File: src/rtl/piso_shift.sv
// piso_shift: parallel-in serial-out shift register, LSB first, zeros shifted in from the top
module piso_shift #(
    parameter int W = 8
) (
    input  logic         clk,
    input  logic         reset,
    input  logic         load_i,
    input  logic         shift_i,
    input  logic [W-1:0] pdata_i,
    output logic         sout_o
);
    logic [W-1:0] sr_q;
    // load wins over shift so a fresh word is never skewed by a same-cycle shift
    always_ff @(posedge clk or posedge reset)
        if (reset)        sr_q <= '0;
        else if (load_i)  sr_q <= pdata_i;
        else if (shift_i) sr_q <= {1'b0, sr_q[W-1:1]};
    assign sout_o = sr_q[0];
endmodule

File: config.mk
export PLATFORM = ihp-sg13g2
export DESIGN_NAME = piso_shift
export DESIGN_NICKNAME = d
export VERILOG_FILES = /design/src/rtl/piso_shift.sv
export SDC_FILE = /design/constraint.sdc
export NUM_CORES = 1
export LEC_CHECK = 0
export ABC_AREA = 1
export BUFFER_PORTS_ARGS = -buffer_cell sg13g2_buf_2
export CAP_MARGIN = 20
export CORE_AREA = 18 18 81 84
export DETAILED_ROUTE_END_ITERATION = 10
export DIE_AREA = 0 0 99 102
export GPL_TIMING_DRIVEN = 1
export PLACE_DENSITY = 0.32
export SLEW_MARGIN = 5
export SYNTH_ARGS = -nofsm -noshare
export SYNTH_HDL_FRONTEND = slang
export SYNTH_SLANG_ARGS = --single-unit
File: constraint.sdc
create_clock -name clk -period 0.8 [get_ports clk]
set_input_delay 0.2 -clock clk [delete_from_list [all_inputs] [get_ports clk]]
set_output_delay 0.2 -clock clk [all_outputs]
set_load 0.005 [all_outputs]
Yosys cells after proc, flatten, opt, wreduce, memory -nomap -nowiden
Index checks and enable logic that the tools add are counted.
{"block": "word_totals", "input_bits": 12, "register_bits": 8}
{"block": "op_classes", "muxes": 2, "n_reduce_logical": 1}
{"operator": "$mux 8", "count": 2}
{"operator": "$reduce_bool 2->1", "count": 1}

Logic depth before layout (Yosys ltp)
{"block": "depth", "ltp_word": 2, "mapped_depth": 4, "ltp_nobuf": 3}

Least setup slack after synthesis
Ideal clock, no wire load.
{"block": "synth_timing", "path_kind": "input port to flip-flop", "start": "input load_i", "end": "register sr_q[7]", "stages": 4, "required_ns": 0.674, "t_arrival_ns": 0.478, "path_slack_ns": 0.196, "cell_sequence": "buf_8 > nor2_2 > nand2_1 > o21ai_1"}
{"block": "synth_between", "elab_chain_cells": 1, "word_cells_on_any_way": 2, "classes_between": "mux (1); reduce/logical (1)"}
{"element": "start: declaration", "line": "7", "source": "input logic load_i,"}
{"element": "$mux 8 or $reduce_bool 2->1 (tied branches)"}
{"element": "end signal: assignment", "line": "16", "source": "else if (load_i) sr_q <= pdata_i;"}
{"element": "end signal: assignment", "line": "17", "source": "else if (shift_i) sr_q <= {1'b0, sr_q[W-1:1]};"}
{"element": "end: declaration", "line": "12", "source": "logic [W-1:0] sr_q;"}
Parallel ways exist; a longest one is shown, timed or not.
A chain may end at the register's enable or synchronous reset.

Worst setup path in the final report
{"block": "layout_timing", "start": "register sr_q[0]", "end": "output sout_o"}
{"element": "end: declaration", "line": "10", "source": "output logic sout_o"}
No word-level cell between the ends.

==> impl_metrics.py <==
metrics = {
    "clock_network": {
        "cts_setup_buffers": 0,
        "cts.path.max_buffers": 2,
        "path_clk_slew_ns": 0.05,
        "numCtsBuffers": 3,
        "clk_latency_ns": 0.15,
        "cts_sinks": 8,
        "post_cts_resized": 0,
        "h-tree-depth": 1,
        "cts-root-buf": "buf_2",
        "hold_buffers": 0,
        "cts_tree": "built",
    },
    "placement": {
        "place.gp.congestion": 0.475,
        "port_buffers": 12,
        "hpwl_mm": 1.22,
        "dpl.cell_count": 56,
    },
    "logic_synthesis": {
        "syn_nets": 55,
        "synth_area_sq_um": 689,
        "synth-seq-cells": 8,
        "ys_seq_area_share_pct": 56.8,
        "ys_warn_count": 1,
        "netlist.area_leader.share_pct": 56.8,
        "netlist_instances": 43,
        "avgSynthCellArea_sq_um": 16.0,
        "synth_cell_types": 8,
        "synth_top_area_cell": "dfrbpq_1",
        "synth_area_leaders": "dfrbpq_1 (57%), nand3_1 (18%), nand2_1 (16%), buf_8 (3.4%), inv_1 (1.6%)",
    },
    "timing": {
        "tightestPinTransition_ns": 0.247,
        "fin_crit_sh_pct": 78.2,
        "setup_viol": 0,
        "drv_slew": 0,
        "fin_tns_setup_ns": 0,
        "drv_fanout": 0,
        "finalHoldViolations": 0,
        "fmax_mhz": 1600,
        "rsz0062_at_grt": "no",
        "slew_headroom_pct": 90.2,
        "post-route-min-period_ns": 0.625,
        "clock_skew_ns": 0.000723,
    },
    "critical_path": {
        "critPathTopFamily": "flip-flops",
        "start_kind": "register",
        "rr_startpoint": "sr_q[5]$_DFFE_PP0P_",
        "reg2regPathDepth": 2,
        "critical_path.max_stage_delay_ns": 0.19,
        "cp_max_fo": 2,
        "end_kind": "output pin",
        "worstSetupPathDepth": 1,
        "r2r_end": "sr_q[4]$_DFFE_PP0P_",
        "reg2reg_slack_ns": 0.33,
        "cp.required_ns": 0.60,
        "worst-setup-path-type": "register to output pin",
        "crit_buf_inv": 1,
        "cp.arrival_ns": 0.43,
        "path_cells": "buf_2",
        "startpoint": "sr_q[0]$_DFFE_PP0P_",
        "endpoint": "sout_o",
        "cp_slowest_cell": "dfrbpq_1",
    },
    "detailed_routing": {
        "first_pass_iters": 3,
        "drt-total-wl_mm": 1.50,
        "final_antenna_net_count": 0,
        "wl_metal4_microns": 0,
        "drt_iter0_markers": 28,
        "viasPerCell": 5.53,
        "wl_metal2_microns": 876,
        "dr_total_vias": 326,
        "drc_errors": 0,
        "routedWlPerCell_microns": 25.4,
        "wl_metal3_microns": 621,
    },
    "final_layout": {
        "top_register": "sr_q",
        "area_delta_synth_final_pct": 18.4,
        "drive_gt1_share_pct": 28.8,
        "final_cell_mix": "nand2_1 (15), buf_2 (15), nand3_1 (14)",
        "antenna_cells": 0,
        "top_regs": "sr_q (8)",
        "final.fill_count": 302,
        "nNetsFinal": 73,
        "fin_cells": 59,
        "largest_reg_flops": 8,
    },
    "die": {
        "taps": 0,
        "dieArea_sq_um": 10100,
        "die_h_microns": 102,
        "pin_count": 13,
        "num_rows": 17,
        "start_util_pct": 17.2,
        "fp.coreArea_sq_um": 4010,
        "die_w_microns": 99,
    },
    "global_route": {
        "grt_util_all_layers_pct": 2.38,
        "grt_max_degree": 9,
        "gr-total-overflow": 0,
        "grt_pass1_wl_mm": 2.39,
        "antenna_found_initial": 0,
        "grt_pass1_vias": 369,
    },
    "power": {
        "peakVddDrop_mv": 3.46,
        "total_power_uw": 821,
        "p_per_area_nw_per_um2": 1010,
        "p_leak_uw": 0.199,
    },
    "min_path": {
        "hold_path_class": "input pin to register",
    },
    "outcome": {
        "status": "complete, no violations",
    },
    "run": {
        "max_cap_viol_count": 0,
    },
}
cell usage after synthesis, drive strengths merged:
master	instances
o21ai	1
inv	3
nand2	15
nor2	1
nand3	14
dfrbpq	8
buf	1
how the worst min path moves through the flow:
stage	from	to	slack (ns)	cells past startpoint
floorplan	sr_q[7]$_DFFE_PP0P_	sr_q[7]$_DFFE_PP0P_	0.27	2
global placement	sr_q[7]$_DFFE_PP0P_	sr_q[7]$_DFFE_PP0P_	0.29	2
detailed placement	sr_q[7]$_DFFE_PP0P_	sr_q[7]$_DFFE_PP0P_	0.29	2
CTS	pdata_i[7]	sr_q[7]$_DFFE_PP0P_	0.20	3
global route	pdata_i[7]	sr_q[7]$_DFFE_PP0P_	0.20	3
finish	pdata_i[7]	sr_q[7]$_DFFE_PP0P_	0.21	3
cell type report:
| cell class | instances | area, sq um | area share, % |
|---|---|---|---|
| clock buffers | 3 | 27.2 | 3.33 |
| flip-flops and latches | 8 | 392 | 48.0 |
| repair buffers | 14 | 123 | 15.1 |
| inverters | 3 | 18.1 | 2.22 |
| multi-input cells | 31 | 256 | 31.3 |
through the flow:
step	utilization (%)	area (sq um)	setup WS, ns	hold slack, ns
after floorplan	-	689	0.196	0.267
after detailed placement	19.7	789	0.0921	0.290
after global routing	20.4	816	0.131	0.196
final	20.4	816	0.175	0.207
after global placement	19.7	789	0.0831	0.289
after CTS	20.4	816	0.154	0.198
layer usage:
| metal | vias up | GRT usage [%] | part of all wire (%) |
|---|---|---|---|
| Metal1 | 180 | - | - |
| Metal2 | 146 | 6.49 | 58 |
| Metal3 | 0 | 3.34 | 41 |
| Metal4 | 0 | 0 | 0 |
| Metal5 | - | 0 | 0 |
logic make-up after synthesis:
logic type             Yosys count  share of synthesized area (%)
buffers and inverters            4                           6.05
flip-flops                       8                           56.8
AND/OR/NAND/NOR                 30                           35.8
AO/OA/AOI/OAI                    1                           1.32
power by group:
| group | total [uW] | internal [uW] | switching (uW) |
|---|---|---|---|
| Sequential | 590 | 578 | 11.8 |
| Clock | 162 | 74.2 | 87.8 |
| Combinational | 69.1 | 32.9 | 36.2 |
tightest hold or removal path, delay by kind of cell:
kind | cells | cell delay (ns)
buffers and inverters | 2 | 0.09
AOI/OAI and AO/OA | 1 | 0.04
(Power assumes the default switching activity.)
